`src/rtl/cdc_pkg.sv`:
```
// Shared constants and types for the slow-to-fast level crossing.
// Build option: define CDC_EDGE_FILTER_EN to enable the level filter.
package cdc_pkg;

    localparam int SYNC_STAGES_MIN = 2;
    localparam int SYNC_STAGES_MAX = 4;
    localparam int FILTER_CNT_W    = 4;

    typedef struct packed {
        logic rise;
        logic fall;
    } edge_pulse_t;

endpackage

```
`src/rtl/sync_chain.sv`:
```
// Multi-flop synchronizer bringing an asynchronous level into fast_clk.
// Stage 0 samples d directly; q is the last stage.
module sync_chain #(
    parameter int STAGES = 2
) (
    input  logic fast_clk,
    input  logic rst,
    input  logic d,
    output logic q
);

    (* ASYNC_REG = "TRUE" *) logic [STAGES-1:0] r_sync;

    // Shift the raw level through the synchronizer flops.
    always_ff @(posedge fast_clk or posedge rst) begin
        if (rst) begin
            r_sync <= '0;
        end else begin
            r_sync <= {r_sync[STAGES-2:0], d};
        end
    end

    assign q = r_sync[STAGES-1];

endmodule

```
`src/rtl/cdc_edge_detector.sv`:
```
// Synchronizes slow_data into fast_clk and emits one-cycle edge pulses.
// Build option: define CDC_EDGE_FILTER_EN for a FILTER_CYCLES level filter.
module cdc_edge_detector
    import cdc_pkg::*;
#(
    parameter int SYNC_STAGES   = 2,
    parameter int FILTER_CYCLES = 3
) (
    input  logic fast_clk,
    input  logic rst,
    input  logic slow_data,
    output logic data_rise,
    output logic data_fall,
    output logic data_sync
);

    if (SYNC_STAGES < SYNC_STAGES_MIN || SYNC_STAGES > SYNC_STAGES_MAX) begin : g_bad_stages
        $error("SYNC_STAGES must be in 2..4");
    end

    if (FILTER_CYCLES < 1 || FILTER_CYCLES > 15) begin : g_bad_filter
        $error("FILTER_CYCLES must be in 1..15");
    end

    logic        w_sync;
    logic        r_level;
    logic        r_prev;
    edge_pulse_t r_pulse;

    sync_chain #(
        .STAGES (SYNC_STAGES)
    ) u_sync (
        .fast_clk (fast_clk),
        .rst      (rst),
        .d        (slow_data),
        .q        (w_sync)
    );

`ifdef CDC_EDGE_FILTER_EN
    localparam logic [FILTER_CNT_W-1:0] L_FILT = FILTER_CNT_W'(FILTER_CYCLES);

    logic [FILTER_CNT_W-1:0] r_cnt;

    // Accept a new level only after it persists past the filter window.
    always_ff @(posedge fast_clk or posedge rst) begin
        if (rst) begin
            r_cnt   <= '0;
            r_level <= 1'b0;
        end else if (w_sync == r_level) begin
            r_cnt   <= '0;
        end else if (r_cnt == L_FILT) begin
            r_cnt   <= '0;
            r_level <= ~r_level;
        end else if (r_cnt != '1) begin
            r_cnt   <= r_cnt + 1'b1;
        end
    end
`else
    // Accepted level is the registered synchronizer output.
    always_ff @(posedge fast_clk or posedge rst) begin
        if (rst) begin
            r_level <= 1'b0;
        end else begin
            r_level <= w_sync;
        end
    end
`endif

    // Compare against the previous accepted level to form edge pulses.
    always_ff @(posedge fast_clk or posedge rst) begin
        if (rst) begin
            r_prev  <= 1'b0;
            r_pulse <= '0;
        end else begin
            r_prev       <= r_level;
            r_pulse.rise <= r_level & ~r_prev;
            r_pulse.fall <= ~r_level & r_prev;
        end
    end

    assign data_rise = r_pulse.rise;
    assign data_fall = r_pulse.fall;
    assign data_sync = r_level;

endmodule

```
`config.mk`:
```
export PLATFORM = asap7
export DESIGN_NAME = cdc_edge_detector
export DESIGN_NICKNAME = d
export VERILOG_FILES = /design/src/rtl/cdc_pkg.sv /design/src/rtl/sync_chain.sv /design/src/rtl/cdc_edge_detector.sv
export SDC_FILE = /design/constraint.sdc
export NUM_CORES = 1
export LEC_CHECK = 0
export ABC_CLOCK_PERIOD_IN_PS = 102
export BUFFER_PORTS_ARGS = -buffer_cell BUFx4_ASAP7_75t_R
export CAP_MARGIN = 5
export CORE_AREA = 1 1 5.1 5.3
export CORNER = BC
export DETAILED_ROUTE_END_ITERATION = 8
export DIE_AREA = 0 0 6.1 6.3
export GPL_TIMING_DRIVEN = 1
export PLACE_DENSITY = 0.46
export SKIP_LAST_GASP = 1
export SYNTH_ARGS = -nofsm -noshare
export SYNTH_HDL_FRONTEND = slang
export SYNTH_SLANG_ARGS = --single-unit
```
`constraint.sdc`:
```
# times in ps, capacitances in fF
create_clock -name fast_clk -period 102 [get_ports fast_clk]
set_clock_uncertainty 15 [all_clocks]
set_input_delay 20.4 -clock fast_clk [delete_from_list [all_inputs] [get_ports fast_clk]]
set_output_delay 20.4 -clock fast_clk [all_outputs]
set_load 5 [all_outputs]
```
Word level (Yosys, flattened, before mapping)
Index checks and enable logic that the tools add are counted.
- bitwise gates (word level): 4
- operators by type and width (operator ; count):
    1-bit AND ; 2
    1-bit inverter ; 2
- register bits: 6
- output and inout bits: 3

Depth between registers and ports, before layout
Gate-level depths: netlist (run 1).
- depth after elaboration: 2
- depth in mapped cells: 2
- mapped depth without buffers: 2

Modules after synthesis
Synthesis (run 1) repeated with hierarchy kept, for this count alone.
- cell total of the unflattened synthesis: 17
- area, all modules: 3.033 sq um
- by module, submodules not included (module ; times used ; cells an instance ; area each (sq um)):
    cdc_edge_detector ; 1 ; 11 ; 2.012
    sync_chain ; 1 ; 6 ; 1.021

Worst setup path before layout (run 1)
No wires, ideal clock.
- kind: reg-to-reg
- start: register r_level, in the netlist data_sync
- end: register r_pulse, in the netlist data_rise
- data arrival time: 73.6 ps
- setup slack: -1.2 ps
- cell stages (with the launch flop): 3
- cell sequence: DFFASRHQNx1 -> INVx4 -> AND2x4
- cells in the longest elaborated chain, start to end: 1
- RTL lines (what ; RTL line ; source):
    start, declared ; cdc_edge_detector.sv:26 ; logic r_level;
    start signal, assigned ; cdc_edge_detector.sv:64 ; r_level <= w_sync;
    1-bit AND ; cdc_edge_detector.sv:76 ; r_pulse.rise <= r_level & ~r_prev;
    end, declared ; cdc_edge_detector.sv:28 ; edge_pulse_t r_pulse;
No other way between the ends.

Worst setup path in the final report (run 1)
- start: register r_level, in the netlist data_sync
- end: output data_sync
- RTL lines (what ; RTL line ; source):
    end, declared ; cdc_edge_detector.sv:14 ; output logic data_sync
No word-level cell between the ends.

==> results of run 1 <==
registers in the layout, summed over array words and instances, names as in the netlist:
signal         cells
data_fall          1
data_rise          1
u_sync.r_sync      2
data_sync          1
r_prev             1
through the flow:
step / instances / instance area, um^2
2_1_floorplan: 20 / 3.076
4_1_cts: 63 / 5.263
3_5_place_dp: 56 / 4.607
5_1_grt: 63 / 5.263
6_report: 63 / 5.263
3_3_place_gp: 56 / 4.607
worst min-delay path by stage:
stage | startpoint | end | slack (ps)
after floorplan | slow_data | u_sync.r_sync[0] | -5
final | rst | u_sync.r_sync[0] | 2
after global placement | slow_data | u_sync.r_sync[0] | 12
after CTS | rst | u_sync.r_sync[1] | 2
after detailed placement | slow_data | u_sync.r_sync[0] | 12
after global routing | rst | u_sync.r_sync[0] | 1
layout make-up:
type                       instances  area, um^2
inverter                           6      0.3062
clock buffer                       3      0.2187
timing repair buffer              10       1.094
sequential                         6       2.274
multi-input combinational          2      0.2333
tap                               30      0.8748
fill                              94       11.14
tie                                6      0.2624
power by group through the flow:
stage               Combinational (uW)  Sequential [uW]  Clock (uW)
finish                            27.4             74.5        69.6
global route                      28.5             74.6        76.8
CTS                               27.5             74.5        70.9
detailed placement                21.5             75.6           0
global placement                  21.4             75.5           0
floorplan                         11.8             75.4           0
timing repair:
action                     4_1_cts  5_1_grt
setup endpoints to repair        4        6
hold buffers                     3        0
resized for setup                6        0
setup buffers                    1        0
hold endpoints to repair         7        0
cells in the final DEF (no fill, tap or decap):
master	Yosys	routed
NOR2x1	1	1
BUFx4	0	2
DFFASRHQNx1	6	6
BUFx2	0	6
INVx4	1	1
BUFx3	0	1
AND2x4	1	1
BUFx6f	0	4
INVx1	5	5
TIEHIx1	1	6
metal layers:
metal | global-route usage | share of wire | vias to the layer above | wire [um]
M3 | 0.02604 | 0.42 | 9 | 16
M1 | - | - | 68 | -
M4 | 0.02179 | 0.18 | 5 | 7
M7 | 0 | 0 | - | 0
M6 | 0 | 0 | 0 | 0
M2 | 0.02073 | 0.29 | 101 | 11
M5 | 0.01959 | 0.053 | 0 | 2
worst reg2reg max path, stage by stage (launching register included):
cell	delay, ps
DFFASRHQNx1	47
INVx4	8
BUFx3	13
BUFx6f	12
AND2x4	13
cell families after synthesis:
logic type | count (synthesis) | share of synthesized area
AND/OR/NAND/NOR | 2 | 0.08163
other | 1 | 0.01531
flip-flops | 6 | 0.7959
buffers and inverters | 6 | 0.1071
==> impl_metrics.tcl, run 1 <==
set metrics [dict create \
    status "finished with violations" \
    violations "negative setup slack" \
    yosysUniqueCellTypes 6 \
    first_iter_violations 0 \
    post_drt_via_cell_ratio 2.905 \
    synthCells 15 \
    grt_usage 0.01716 \
    cts_made_buffers 3 \
    r2r-end "data_rise" \
    setup_viol 6 \
    rsz0062_at_grt "true" \
    synthFlopType "DFFASRHQNx1" \
    worstPathArrival_ps 95 \
    diodes 0 \
    crit_start "data_sync" \
    async_flop_share 1.000 \
    worstRegToRegCells 4 \
    crit_path_top_delay_cell "DFFASRHQNx1" \
    clkPwrFrac 0.406 \
    yosys-top-cells-count "6 x DFFASRHQNx1, 5 x INVx1" \
    area_delta_synth_final_pct 84.16 \
    hold_violations 0 \
    yosys.cell_count.top_type "DFFASRHQNx1" \
    power.switching_uw 45.73 \
    die-area_um2 38.43 \
    start_util 0.1742 \
    path_max_fanout 2 \
    fin_ws_ps -28.76 \
    min_period_ps 130.8 \
    startpoint_type "flop" \
    port_buffers 5 \
    overflow 0 \
    cp.depth 2 \
    cp.required_ps 67 \
    die_w_um 6.100 \
    finalWirelength_um 38 \
    drive_above_1_share 0.4545 \
    yosysSeqAreaShare 0.7959 \
    p_int_uw 125.7 \
    core_area_um2 16.40 \
    ant_nets 0 \
    syn_area_per_cell_um2 0.1905 \
    cp_num_buf_inv 2 \
    rr_startpoint "data_sync" \
    rows 15 \
    worst_slew_pin_slew_ps 36.16 \
    max_cap_viol_count 0 \
    path_cells "INVx4, BUFx6f" \
    clock_latency_ps 26 \
    cts_max_level 1 \
    wl_per_cell_um 0.6032 \
    dr.pass1.iters 1 \
    drc_errors 0 \
    root_buffer "BUFx2" \
    cp_top_family "flip-flops" \
    cp-end-kind "primary output" \
    yosysTopAreaCell "DFFASRHQNx1" \
    place_ws_ps -7.808 \
    tns_ps -110.8 \
    final_core_util 0.3209 \
    synthDominantCellAreaShare 0.7959 \
    pwr_density_cell_nw_per_um2 32580 \
    vias 183 \
    grt_max_degree 7 \
    max_freq_ghz 7.647 \
    slowest_delay_ps 47 \
    synth-seq-cells 6 \
    cts.reportedPaths.clkPinSlew_ps 9 \
    synthesis.area_um2 2.858 \
    nNetsFinal 38 \
    grt_pass1_wl_um 71 \
    chipHeight_um 6.300 \
    period_share 1.282 \
    tritoncts "done" \
    holdWs_ps 1.698 \
    endpoint "data_sync" \
    ir_worst_vdd_mv 3.559 \
    relSlewSlack 0.8870 \
    pin_count 6 \
    r2r_slack_ps -20 \
    pwr-share-comb 0.160 \
    ys_warn_count 1 \
    hp-class "input pin to asynchronous set/reset pin" \
    setup.worst_path.class "flop to primary output" \
    clockBufferDepth 2 \
    switching_share 0.2667 \
    place_congestion 0.4885 \
    dp_hpwl_um 29.10 \
    leakage_uw 0.002086 \
    clock_sinks 6 \
    maxSlewViolCount 0 \
    total_power_uw 171.5 \
    grt_pass1_vias 202 \
    p_seq_frac 0.434 \
    synthTopCellsByArea "DFFASRHQNx1 80%, INVx1 7.7%, AND2x4 5.1%" \
]
No activity file was read; power rests on OpenSTA's default activity.
==> run 2, diff against run 1 <==
--- a/config.mk
+++ b/config.mk
@@ -13,8 +13,10 @@
 export DETAILED_ROUTE_END_ITERATION = 8
 export DIE_AREA = 0 0 6.1 6.3
 export GPL_TIMING_DRIVEN = 1
-export PLACE_DENSITY = 0.46
+export PLACE_DENSITY = 0.47
 export SKIP_LAST_GASP = 1
 export SYNTH_ARGS = -nofsm -noshare
 export SYNTH_HDL_FRONTEND = slang
+export SYNTH_HIERARCHICAL = 1
+export SYNTH_MINIMUM_KEEP_SIZE = 0
 export SYNTH_SLANG_ARGS = --single-unit
==> impl_metrics.tcl, run 2 <==
set metrics [dict create \
    slowest_delay_ps 47 \
    relSlewSlack 0.9184 \
    ir_worst_vdd_mv 4.869 \
    total_power_uw 173.7 \
    largest_reg_flops 2 \
    setup_viol 6 \
    first_iter_violations 0 \
    rsz0062_at_grt "true" \
    place_inst 57 \
    leakage_uw 0.002243 \
    port_buffers 5 \
    nNetsFinal 40 \
    period_share 1.284 \
    cts_made_buffers 3 \
    pwr-share-comb 0.169 \
    worstPathArrival_ps 96 \
    yosys.cell_count.top_type "DFFASRHQNx1" \
    violations "negative setup slack" \
    synthCells 17 \
    p_int_uw 126.9 \
    drive_above_1_share 0.5429 \
    path_cells "INVx4, BUFx6f" \
    ant_nets 0 \
    r2r-end "data_rise" \
    switching_share 0.2691 \
    pwr_density_cell_nw_per_um2 31760 \
    hp-class "input pin to asynchronous set/reset pin" \
    wl_m2_um 13 \
    wl_per_cell_um 0.6154 \
    dr.pass1.iters 1 \
    route.m3.wl_um 19 \
    crit_start "data_sync" \
    async_flop_share 1.000 \
    min_period_ps 130.9 \
    chipHeight_um 6.300 \
    core_area_um2 16.40 \
    holdWs_ps 6.871 \
    grt_usage 0.01753 \
    r2r_slack_ps -20 \
    final_cell_mix "7 x BUFx2, 6 x DFFASRHQNx1, 6 x TIEHIx1" \
    grt_max_degree 5 \
    synthTopCellsByArea "DFFASRHQNx1 75%, INVx3 7.2%, AND2x4 4.8%" \
    cp-end-kind "primary output" \
    tns_ps -113.6 \
    die_w_um 6.100 \
    start_util 0.1849 \
    place_ws_ps -7.602 \
    yosysSeqAreaShare 0.7500 \
    finalWirelength_um 40 \
    power.switching_uw 46.73 \
    synthesis.area_um2 3.033 \
    pin_count 6 \
    syn_area_per_cell_um2 0.1784 \
    clock_latency_ps 26 \
    cp_num_buf_inv 2 \
    clkPwrFrac 0.397 \
    yosysUniqueCellTypes 7 \
    dp_hpwl_um 33.20 \
    synthDominantCellAreaShare 0.7500 \
    ys_warn_count 33 \
    instances_no_fill 65 \
    path_max_fanout 2 \
    post_drt_via_cell_ratio 2.846 \
    cts.reportedPaths.clkPinSlew_ps 9 \
    clockBufferDepth 2 \
    maxSlewViolCount 0 \
    place_congestion 0.4855 \
    tritoncts "done" \
    p_seq_frac 0.433 \
    root_buffer "BUFx2" \
    grt_pass1_wl_um 72 \
    cts_max_level 1 \
    endpoint "data_sync" \
    worst_slew_pin_slew_ps 26.12 \
    hold_violations 0 \
    regMostFlops "u_sync/r_sync" \
    max_freq_ghz 7.637 \
    area_delta_synth_final_pct 80.27 \
    cp.depth 2 \
    status "finished with violations" \
    drc_errors 0 \
    rr_startpoint "data_sync" \
    cp_top_family "flip-flops" \
    fin_ws_ps -28.95 \
    rows 15 \
    die-area_um2 38.43 \
    mostFrequentLayoutCell "BUFx2" \
    yosysTopAreaCell "DFFASRHQNx1" \
    overflow 0 \
    vias 185 \
    setup.worst_path.class "flop to primary output" \
    max_cap_viol_count 0 \
    crit_path_top_delay_cell "DFFASRHQNx1" \
    synth-seq-cells 6 \
    grt_pass1_vias 196 \
    synthFlopType "DFFASRHQNx1" \
    worstRegToRegCells 4 \
    clock_sinks 6 \
    diodes 0 \
    startpoint_type "flop" \
    cp.required_ps 67 \
    yosys-top-cells-count "6 x DFFASRHQNx1, 3 x INVx1, 3 x INVx3" \
    m4_length_um 6 \
]
## run 2: cell types whose count changed after synthesis, sizes merged
| cell | change |
|---|---|
| TIEHI | +1 |
| INV | +1 |
## run 2: worst reg2reg max path: cells and delay by family, from the launching register on
kind	cells	stage delay, ps
buf+inv	3	33
flops	1	47
simple gates	1	13
## run 2: cell type report
class	instances	area [um^2]
Multi-Input combinational cell	2	0.2333
Inverter	7	0.4374
Clock buffer	3	0.2187
Timing Repair Buffer	11	1.166
Sequential cell	6	2.274
Tie cell	6	0.2624
Fill cell	91	10.94
Tap cell	30	0.8748
## run 2: worst min path at each step
stage                     slack (ps)               end  startpoint  cells past startpoint
after CTS                          7  u_sync/r_sync[0]         rst                      4
after global placement            10  u_sync/r_sync[1]         rst                      2
final                              7  u_sync/r_sync[1]         rst                      4
after detailed placement          10  u_sync/r_sync[1]         rst                      2
after floorplan                   -9  u_sync/r_sync[0]         rst                      1
after global routing               6  u_sync/r_sync[0]   slow_data                      3
## run 2: metrics by stage
step	utilization	cell area, um^2
floorplan	-	3.208
global placement	0.2889	4.739
detailed placement	0.2889	4.739
CTS	0.3333	5.468
global route	0.3333	5.468
finish	0.3333	5.468
## run 2: cell families (layout without fill, tap and decap cells)
| logic type | after synthesis | in the layout | share of synthesized area |
|---|---|---|---|
| buffers and inverters | 7 | 21 | 0.1442 |
| DFF | 6 | 6 | 0.7500 |
| other | 2 | 6 | 0.02885 |
| and+or+nand+nor | 2 | 2 | 0.07692 |
## run 2: layer usage
layer  up-vias  part of all wire  GRT usage
M1          72                 -          -
M4           5              0.15    0.02294
M5           0             0.025    0.01632
M6           0                 0          0
M3          11              0.48    0.03011
M2          97              0.33    0.01963
M7           -                 0          0
## run 2: what timing repair did
item,in CTS,in global routing
setup buffers,1,0
resized for setup,6,0
endpoints found under the setup margin,5,6
endpoints found under the hold margin,7,0
hold buffers,4,0
## run 2: power groups by stage
stage / sequential [uW] / combinational [uW] / clock, uW
after floorplan: 76.2 / 12.4 / 0
after global placement: 76.3 / 22.5 / 0
after detailed placement: 76.4 / 22.7 / 0
after CTS: 75.3 / 29.6 / 69.9
after global routing: 75.5 / 30.6 / 74.0
final: 75.3 / 29.4 / 69.0
==> run 3, diff against run 2 <==
--- a/config.mk
+++ b/config.mk
@@ -5,6 +5,7 @@
 export SDC_FILE = /design/constraint.sdc
 export NUM_CORES = 1
 export LEC_CHECK = 0
+export ABC_AREA = 1
 export ABC_CLOCK_PERIOD_IN_PS = 102
 export BUFFER_PORTS_ARGS = -buffer_cell BUFx4_ASAP7_75t_R
 export CAP_MARGIN = 5
==> impl_metrics.tcl, run 3 <==
set metrics [dict create \
    mostFrequentLayoutCell "BUFx2" \
    instances_no_fill 66 \
    clock_sinks 6 \
    grt_usage 0.01965 \
    tns_ps -87.15 \
    first_iter_violations 0 \
    slowest_delay_ps 50 \
    drive_above_1_share 0.5556 \
    ys_warn_count 33 \
    cts.reportedPaths.clkPinSlew_ps 9 \
    worstPathArrival_ps 100 \
    pin_count 6 \
    fin_ws_ps -33.28 \
    tritoncts "done" \
    nNetsFinal 41 \
    ir_worst_vdd_mv 3.872 \
    holdWs_ps 6.490 \
    wl_per_cell_um 0.6818 \
    yosys-top-cells-count "6 x DFFASRHQNx1, 3 x INVx1, 3 x INVx3" \
    die-area_um2 38.43 \
    crit_path_top_delay_cell "DFFASRHQNx1" \
    finalWirelength_um 45 \
    vias 194 \
    worst_slew_pin_slew_ps 31.61 \
    path_max_fanout 2 \
    cp_num_buf_inv 2 \
    violations "negative setup slack" \
    synthTopCellsByArea "DFFASRHQNx1 74%, INVx3 7.1%, NOR2x2 4.7%" \
    min_period_ps 135.3 \
    largest_reg_flops 2 \
    die_w_um 6.100 \
    rows 15 \
    cp-end-kind "primary output" \
    cts_made_buffers 3 \
    ant_nets 0 \
    root_buffer "BUFx2" \
    regMostFlops "u_sync/r_sync" \
    grt_max_degree 5 \
    dr.pass1.iters 1 \
    dp_hpwl_um 36.10 \
    grt_pass1_wl_um 83 \
    pwr_density_cell_nw_per_um2 31940 \
    synth-seq-cells 6 \
    max_cap_viol_count 0 \
    yosys.cell_count.top_type "DFFASRHQNx1" \
    area_delta_synth_final_pct 76.88 \
    synthFlopType "DFFASRHQNx1" \
    period_share 1.326 \
    synthCells 18 \
    core_area_um2 16.40 \
    syn_area_per_cell_um2 0.1717 \
    setup.worst_path.class "flop to primary output" \
    chipHeight_um 6.300 \
    yosysTopAreaCell "DFFASRHQNx1" \
    diodes 0 \
    yosysUniqueCellTypes 8 \
    cp_top_family "flip-flops" \
    synthDominantCellAreaShare 0.7358 \
    async_flop_share 1.000 \
    path_cells "INVx4, BUFx6f" \
    rsz0062_at_grt "true" \
    max_freq_ghz 7.392 \
    final_cell_mix "7 x BUFx2, 6 x DFFASRHQNx1, 6 x TIEHIx1" \
    hold_violations 0 \
    place_congestion 0.4847 \
    drc_errors 0 \
    maxSlewViolCount 0 \
    overflow 0 \
    yosysSeqAreaShare 0.7358 \
    synthesis.area_um2 3.091 \
    setup_viol 6 \
    port_buffers 5 \
    leakage_uw 0.002120 \
    clock_latency_ps 26 \
    nFillCells 90 \
    post_drt_via_cell_ratio 2.939 \
    clockBufferDepth 2 \
    startpoint_type "flop" \
    grt_pass1_vias 212 \
    place_inst 59 \
    relSlewSlack 0.9012 \
    status "finished with violations" \
    cts_max_level 1 \
    cp.required_ps 67 \
    hp-class "input pin to asynchronous set/reset pin" \
    start_util 0.1885 \
]
[run 3: changes by cell type after synthesis, sizes merged]
cell	change
NOR2	+1
AND2	-1
INV	+1
[run 3: worst paths after layout]
| kind | slack, ps | depth (start not counted) | start | to |
|---|---|---|---|---|
| worst max-delay path | -33 | 2 | data_sync | data_sync |
| worst min-delay path | 6 | 4 | rst | u_sync/r_sync[1] |
| worst max register to register | -6 | 3 | data_sync | data_fall |
| worst min register to register | 19 | 1 | u_sync/r_sync[0] | u_sync/r_sync[1] |
| max in group asynchronous | 46 | 4 | rst | data_fall |
| min in group fast_clk | 7 | 3 | slow_data | u_sync/r_sync[0] |
[run 3: layer usage]
layer  vias up  wire length (um)  GRT usage
M1          74                 -          -
M2         102                15    0.02996
M3          13                21    0.03255
M4           5                 5    0.01720
M5           0                 2    0.01959
M6           0                 0          0
M7           -                 0          0
[run 3: stage by stage]
stage | utilization | total power (uW) | instance area (um^2) | setup slack (ps)
6_report | 0.3333 | 174.6 | 5.468 | -33.28
5_1_grt | 0.3333 | 181.4 | 5.468 | -36.68
4_1_cts | 0.3404 | 177.7 | 5.584 | -33.61
3_5_place_dp | 0.2942 | 99.88 | 4.826 | -10.61
3_3_place_gp | 0.2942 | 99.58 | 4.826 | -10.18
2_1_floorplan | - | 89.02 | 3.266 | 3.409
[run 3: worst register-to-register path, delay by kind of cell, from the launching register on]
| kind | cells | stage delay [ps] |
|---|---|---|
| flops | 1 | 49 |
| buf+inv | 2 | 23 |
| simple gates | 1 | 7 |
[run 3: where the power goes]
group	switching [uW]	internal, uW	total [uW]
clock network	31.4	39.0	70.4
logic	14.0	14.5	28.5
registers	3.69	72.1	75.8
total	49.0	126	175
[run 3: cell families (layout without fill, tap and decap cells)]
kind of cell / count (synthesis) / after routing / synth area share
buffers and inverters: 8 / 22 / 0.1604
other: 2 / 6 / 0.02830
and+or+nand+nor: 2 / 2 / 0.07547
DFF: 6 / 6 / 0.7358
[run 3: timing repair]
action,in CTS,in global routing
setup buffers,1,1
hold buffers,4,0
pin swaps,1,0
resized for setup,7,0
endpoints found under the hold margin,7,0
setup endpoints to repair,5,6
[run 3: final cells by class]
class	instances	area, um^2	area share
Inverter	8	0.4957	0.09067
Tap cell	30	0.8748	0.1600
Sequential cell	6	2.274	0.4160
Timing Repair Buffer	11	1.108	0.2027
Tie cell	6	0.2624	0.04800
Clock buffer	3	0.2187	0.04000
Multi-Input combinational cell	2	0.2333	0.04267
